<file path="src/rtl/commit_arbiter.sv">
// commit_arbiter: merges five buffered execute results and a paired mul/div result onto two commit lanes
module commit_arbiter #(
   parameter int BUS_W       = 160,
   parameter int FIFO_DEPTH  = 2,
   parameter int MD_MAX_WAIT = 8
) (
   input  logic             i_clk,
   input  logic             i_reset_n,
   input  logic             i_flush,
   input  logic             i_alu1_valid,
   output logic             o_alu1_ready,
   input  logic [BUS_W-1:0] i_alu1_bus,
   input  logic             i_bru_valid,
   output logic             o_bru_ready,
   input  logic [BUS_W-1:0] i_bru_bus,
   input  logic             i_alu2_valid,
   output logic             o_alu2_ready,
   input  logic [BUS_W-1:0] i_alu2_bus,
   input  logic             i_agu_valid,
   output logic             o_agu_ready,
   input  logic [BUS_W-1:0] i_agu_bus,
   input  logic             i_spu_valid,
   output logic             o_spu_ready,
   input  logic [BUS_W-1:0] i_spu_bus,
   input  logic             i_md_valid,
   output logic             o_md_ready,
   input  logic [BUS_W-1:0] i_md_bus1,
   input  logic [BUS_W-1:0] i_md_bus2,
   input  logic             i_commit_allowin,
   output logic             o_commit_valid1,
   output logic [BUS_W-1:0] o_commit_bus1,
   output logic             o_commit_valid2,
   output logic [BUS_W-1:0] o_commit_bus2
);
   localparam int PW = (FIFO_DEPTH > 1) ? $clog2(FIFO_DEPTH) : 1;
   localparam int CW = PW + 1;
   localparam logic [3:0] MAXW = 4'(MD_MAX_WAIT);

   logic [4:0]       w_valid, w_ready, w_push, w_pop, w_ne;
   logic [BUS_W-1:0] w_bus [5];
   logic [BUS_W-1:0] w_head [5];
   logic [2:0]       w_ne2;
   logic [1:0]       w_g2, w_c1, w_c2;
   logic             w_g1, w_all_empty, w_hold, w_md_grant, w_go, w_have1, w_have2;
   logic             r_rr1;
   logic [1:0]       r_rr2;
   logic [3:0]       r_md_wait;

   // source index order: 0 alu1, 1 bru (lane 1); 2 alu2, 3 agu, 4 spu (lane 2)
   assign w_valid = {i_spu_valid, i_agu_valid, i_alu2_valid, i_bru_valid, i_alu1_valid};
   assign w_bus[0] = i_alu1_bus;
   assign w_bus[1] = i_bru_bus;
   assign w_bus[2] = i_alu2_bus;
   assign w_bus[3] = i_agu_bus;
   assign w_bus[4] = i_spu_bus;
   assign {o_spu_ready, o_agu_ready, o_alu2_ready, o_bru_ready, o_alu1_ready} = w_ready;

   generate
      for (genvar g = 0; g < 5; g++) begin : g_fifo
         logic [BUS_W-1:0] r_mem [FIFO_DEPTH];
         logic [PW-1:0]    r_rp, r_wp;
         logic [CW-1:0]    r_cnt;
         assign w_ready[g] = r_cnt < CW'(FIFO_DEPTH);
         assign w_ne[g]    = r_cnt != '0;
         assign w_push[g]  = w_valid[g] & w_ready[g] & ~i_flush;
         assign w_head[g]  = r_mem[r_rp];
         // payload storage; occupancy alone decides which entries are live
         always_ff @(posedge i_clk)
            if (w_push[g]) r_mem[r_wp] <= w_bus[g];
         // read/write pointers and occupancy, emptied by reset or flush
         always_ff @(posedge i_clk or negedge i_reset_n)
            if (!i_reset_n) begin
               r_rp  <= '0;
               r_wp  <= '0;
               r_cnt <= '0;
            end else if (i_flush) begin
               r_rp  <= '0;
               r_wp  <= '0;
               r_cnt <= '0;
            end else begin
               if (w_push[g]) r_wp <= r_wp + 1'b1;
               if (w_pop[g]) r_rp <= r_rp + 1'b1;
               r_cnt <= r_cnt + CW'(w_push[g]) - CW'(w_pop[g]);
            end
      end
   endgenerate

   // mul/div wins when the buffers are drained or it has starved; otherwise each lane round-robins its sources
   always_comb begin
      w_all_empty = ~|w_ne;
      w_hold      = i_md_valid && (r_md_wait == MAXW);
      w_md_grant  = i_reset_n && i_md_valid && i_commit_allowin && !i_flush && (w_all_empty || w_hold);
      w_have1     = |w_ne[1:0];
      w_g1        = r_rr1 ? w_ne[1] : ~w_ne[0];
      w_ne2       = w_ne[4:2];
      w_have2     = |w_ne2;
      w_c1        = (r_rr2 == 2'd2) ? 2'd0 : r_rr2 + 2'd1;
      w_c2        = (r_rr2 == 2'd0) ? 2'd2 : r_rr2 - 2'd1;
      w_g2        = w_ne2[r_rr2] ? r_rr2 : w_ne2[w_c1] ? w_c1 : w_c2;
      w_go        = !w_md_grant && !w_hold && i_commit_allowin && !i_flush;
      w_pop       = {3'(w_go && w_have2) << w_g2, 2'(w_go && w_have1) << w_g1};
      o_md_ready      = w_md_grant;
      o_commit_valid1 = w_md_grant || (w_have1 && !w_hold);
      o_commit_valid2 = w_md_grant || (w_have2 && !w_hold);
      o_commit_bus1   = w_md_grant ? i_md_bus1 : o_commit_valid1 ? w_head[3'(w_g1)] : '0;
      o_commit_bus2   = w_md_grant ? i_md_bus2 : o_commit_valid2 ? w_head[3'd2 + 3'(w_g2)] : '0;
   end

   // round-robin pointers move one past each lane winner; starvation counter saturates while mul/div waits
   always_ff @(posedge i_clk or negedge i_reset_n)
      if (!i_reset_n) begin
         r_rr1     <= 1'b0;
         r_rr2     <= 2'd0;
         r_md_wait <= 4'd0;
      end else if (i_flush) begin
         r_rr1     <= 1'b0;
         r_rr2     <= 2'd0;
         r_md_wait <= 4'd0;
      end else begin
         if (w_go && w_have1) r_rr1 <= ~w_g1;
         if (w_go && w_have2) r_rr2 <= (w_g2 == 2'd2) ? 2'd0 : w_g2 + 2'd1;
         r_md_wait <= (!i_md_valid || w_md_grant) ? 4'd0 : (r_md_wait < MAXW) ? r_md_wait + 4'd1 : r_md_wait;
      end
endmodule

</file>
<file path="config.mk">
export PLATFORM = asap7
export DESIGN_NAME = commit_arbiter
export DESIGN_NICKNAME = d
export VERILOG_FILES = /design/src/rtl/commit_arbiter.sv
export SDC_FILE = /design/constraint.sdc
export NUM_CORES = 2
export LEC_CHECK = 0
export BUFFER_PORTS_ARGS = -buffer_cell BUFx2_ASAP7_75t_R
export CAP_MARGIN = 20
export CORE_MARGIN = 1
export CORE_UTILIZATION = 45
export CORNER = WC
export CTS_CLUSTER_DIAMETER = 40
export CTS_CLUSTER_SIZE = 30
export DETAILED_ROUTE_END_ITERATION = 8
export GPL_ROUTABILITY_DRIVEN = 1
export PLACE_DENSITY = 0.68
export SYNTH_ARGS = -nofsm -noshare
export SYNTH_HDL_FRONTEND = slang
export SYNTH_SLANG_ARGS = --single-unit
</file>
<file path="constraint.sdc">
# times in ps, capacitances in fF
create_clock -name i_clk -period 730 [get_ports i_clk]
set_input_delay 109.5 -clock i_clk [delete_from_list [all_inputs] [get_ports i_clk]]
set_output_delay 109.5 -clock i_clk [all_outputs]
set_load 1 [all_outputs]
</file>
==> results.yml <==
clock_network:
  clk_path_buf_depth: 3
  path_clk_slew_ps: 34
  cts_tree: "built"
  cts_buffers: 60
  h-tree-depth: 2
  cts_sinks: 1627
  clk_latency_ps: 144
  cts-root-buf: "BUFx16f"
power:
  power_switching_uw: 3680
  p_int_uw: 7240
  p_clk_share_pct: 12.0
  leakage_uw: 15.1
  power_density_nw_per_um2: 8510
  swShare_pct: 33.6
  vdd_ir_drop_max_uv: 5100
  power_frac_comb_pct: 46.5
  p_seq_share_pct: 41.5
synthesis:
  ys_ff_latch: 1627
  synth-async-reset-ratio_pct: 1.66
  synth.distinct_cells: 40
  synthFlopType: "DFFHQNx1"
  synth_area_per_cell_um2: 0.131
  syn_inst: 8292
  syn-cell-area_um2: 1080
  ys_warn_count: 1
  ys_seq_area_share_pct: 44.0
sta:
  slew_headroom_pct: 2.24
  tightestPinTransition_ps: 313
  skew_ps: 19.5
  drv_slew: 0
  rsz0062_at_grt: "yes"
  whs_ps: 18.6
  tns_ps: -7156
  timing.final.crit_period_ps: 796
  hold_viol_final: 0
  timing.final.crit_share_pct: 109
  finalSetupViolCount: 187
  fin_ws_ps: -66.5
  max_freq_ghz: 1.26
die:
  core_area_um2: 2400
  die_width_um: 51.1
  start_util_pct: 45.2
  rows: 181
  fp.dieH_um: 51.1
  die-area_um2: 2610
  io_pins: 1458
critical_path:
  reg2regPathDepth: 6
  critPathBufInv: 4
  crit_fanout: 8
  worstPathCellList: "AND2x4, OR3x2, BUFx3, BUFx12f, BUFx12f, OA211x2, AO32x1, AO222x2, BUFx3"
  rr_endpoint: "g_fifo[1].r_rp"
  critPathTopFamily: "compound AO/OA/AOI/OAI gates"
  max_stage_delay_ps: 102
  crit-reg2reg-launch: "r_md_wait[2]"
  critPathKind: "reg -> out"
  startpoint_type: "register"
  rrSetupSlack_ps: 174
  endpoint_kind: "output port"
  slowest_stage: "DFFASRHQNx1"
  critical_path_arrival_ps: 687
  crit_required_ps: 621
placement:
  place_hpwl_um: 25800
  portBuffers: 1457
  gp_congestion: 0.692
  dp.cells: 9718
route:
  viasPerCell: 8.16
  top_layer_used: "M7"
  dr_wl_m3_um: 15900
  drc: 0
  antenna_left: 0
  drt_wl_total_um: 35300
  post_drt_wl_per_cell_um: 3.30
  dr.first_iter.drc_count: 2346
  wl_m2_um: 12000
  vias: 87500
  dr_wl_m4_um: 5620
  first_pass_iters: 5
finish:
  nets: 11400
  fillers: 12000
  diodes: 0
  layout.cells.non_filler: 10700
  final_util_pct: 53.6
  area_growth_pct: 18.4
  layout-drive-gt1-share_pct: 33.5
global_routing:
  gr-total-overflow: 0
  grt_pass1_vias: 76600
  grt_max_degree: 94
  grt_pass1_wl_um: 49000
  grt_util_all_layers_pct: 15.3
run_status:
  violations: "setup timing"
  status: "complete, but fails checks"
min_path:
  min-delay-start: "i_alu2_bus[4]"
  worstHoldEndpoint: "g_fifo[2].r_mem[1][4]"
  hold_depth: 2
  hold_class: "in -> reg"
flow_run:
  cap_violations: 0
-- cell usage after synthesis (4+ instances only) --
| library cell | n | area share [%] |
|---|---|---|
| AO32x1 | 161 | 1.7 |
| AO221x1 | 160 | 2.2 |
| BUFx3 | 34 | 0.27 |
| AO21x1 | 1924 | 16 |
| OA211x2 | 163 | 1.8 |
| DFFHQNx1 | 1600 | 43 |
| BUFx2 | 681 | 4.6 |
| XNOR2x2 | 18 | 0.27 |
| NAND2x1 | 500 | 4.0 |
| AND3x1 | 7 | 0.056 |
| BUFx6f | 14 | 0.19 |
| AND4x1 | 14 | 0.13 |
| BUFx4f | 8 | 0.086 |
| DFFASRHQNx1 | 27 | 0.94 |
| OR3x1 | 10 | 0.081 |
| AOI21x1 | 4 | 0.043 |
| AND2x2 | 343 | 2.8 |
| OAI21x1 | 164 | 1.8 |
| AND5x1 | 4 | 0.043 |
| AO222x2 | 160 | 2.6 |
| OA21x2 | 10 | 0.094 |
| NOR2x1 | 1758 | 14 |
| INVx1 | 342 | 1.4 |
| AO22x1 | 160 | 1.9 |
-- registers in the layout, summed over array words and instances, names as in the netlist --
register      cells
r_rr2             2
r_md_wait         4
g_fifo.r_wp       5
g_fifo.r_rp       5
r_rr1             1
g_fifo.r_cnt     10
g_fifo.r_mem   1600
-- placed cells by master (no fill, tap or decap), types with 161 or more instances in the layout --
cell type  instances
NAND2x1          499
NOR2x1          1758
OA211x2          163
OAI21x1          164
INVx1            336
AO21x1          1923
DFFHQNx1        1600
AND2x2           341
AO32x1           161
BUFx2           2306
-- layer usage --
metal,track usage (%),vias up
M7,0.101,-
M6,0.00469,2
M5,4.55,8
M4,6.77,1115
M3,29.2,7354
M2,34.7,46800
M1,-,32200
-- power by group through the flow --
stage	registers (uW)	clock network, uW	logic (uW)
after CTS	4530	1310	4950
after floorplan	4530	0	3630
final	4540	1310	5080
after detailed placement	4610	0	4720
after global routing	4590	1370	5280
after global placement	4590	0	4690
-- area by class of cell --
class                           count  area, um^2  share of cell area [%]
Sequential cell                  1627         477                    37.1
Clock buffer                       65        26.4                    2.06
Clock inverter                      2       0.991                  0.0772
Multi-Input combinational cell   5584         537                    41.9
Tie cell                           27        1.18                  0.0920
Inverter                          343        15.3                    1.19
Timing Repair Buffer             2621         213                    16.6
Tap cell                          453        13.2                    1.03
-- logic make-up after synthesis --
| group | after synthesis | synth area share, % |
|---|---|---|
| xor gates and xnor gates | 20 | 0.296 |
| DFF | 1627 | 44.0 |
| AOI/OAI and AO/OA | 2918 | 27.8 |
| buffers and inverters | 1081 | 6.54 |
| other | 1 | 0.00403 |
| and+or+nand+nor | 2645 | 21.4 |
-- stage by stage --
stage               total power, uW  cell area, um^2  setup WS (ps)
finish                        10900             1280          -66.5
global route                  11200             1280          -79.1
CTS                           10800             1270          -61.4
detailed placement             9320             1170           32.1
global placement               9280             1170           33.3
floorplan                      8160             1090            153
-- how the worst max path moves through the flow --
stage                    endpoint          startpoint  cells past startpoint
6_report       o_commit_bus2[159]  g_fifo[3].r_cnt[1]                      9
5_1_grt        o_commit_bus2[159]  g_fifo[3].r_cnt[1]                      9
4_1_cts        o_commit_bus2[150]  g_fifo[3].r_cnt[1]                      7
3_5_place_dp   o_commit_bus1[159]          i_md_valid                      9
3_3_place_gp   o_commit_bus1[159]          i_md_valid                      9
2_1_floorplan   o_commit_bus2[10]  g_fifo[3].r_cnt[1]                      9
-- worst register-to-register path, stage delays in order, from the launching register on --
cell and delay [ps]:
DFFASRHQNx1 116, AND4x2 51, AOI21x1 36, BUFx2 114
AND4x1 124, XNOR2x2 52, AND2x2 29
-- repair_timing --
action	4_1_cts	5_1_grt
gates resized for setup	234	142
endpoints found under the setup margin	323	323
hold buffers	840	0
setup buffers	42	24
pin swaps	53	56
hold endpoints to repair	1574	0
gates cloned	15	17
(Power assumes the default switching activity.)
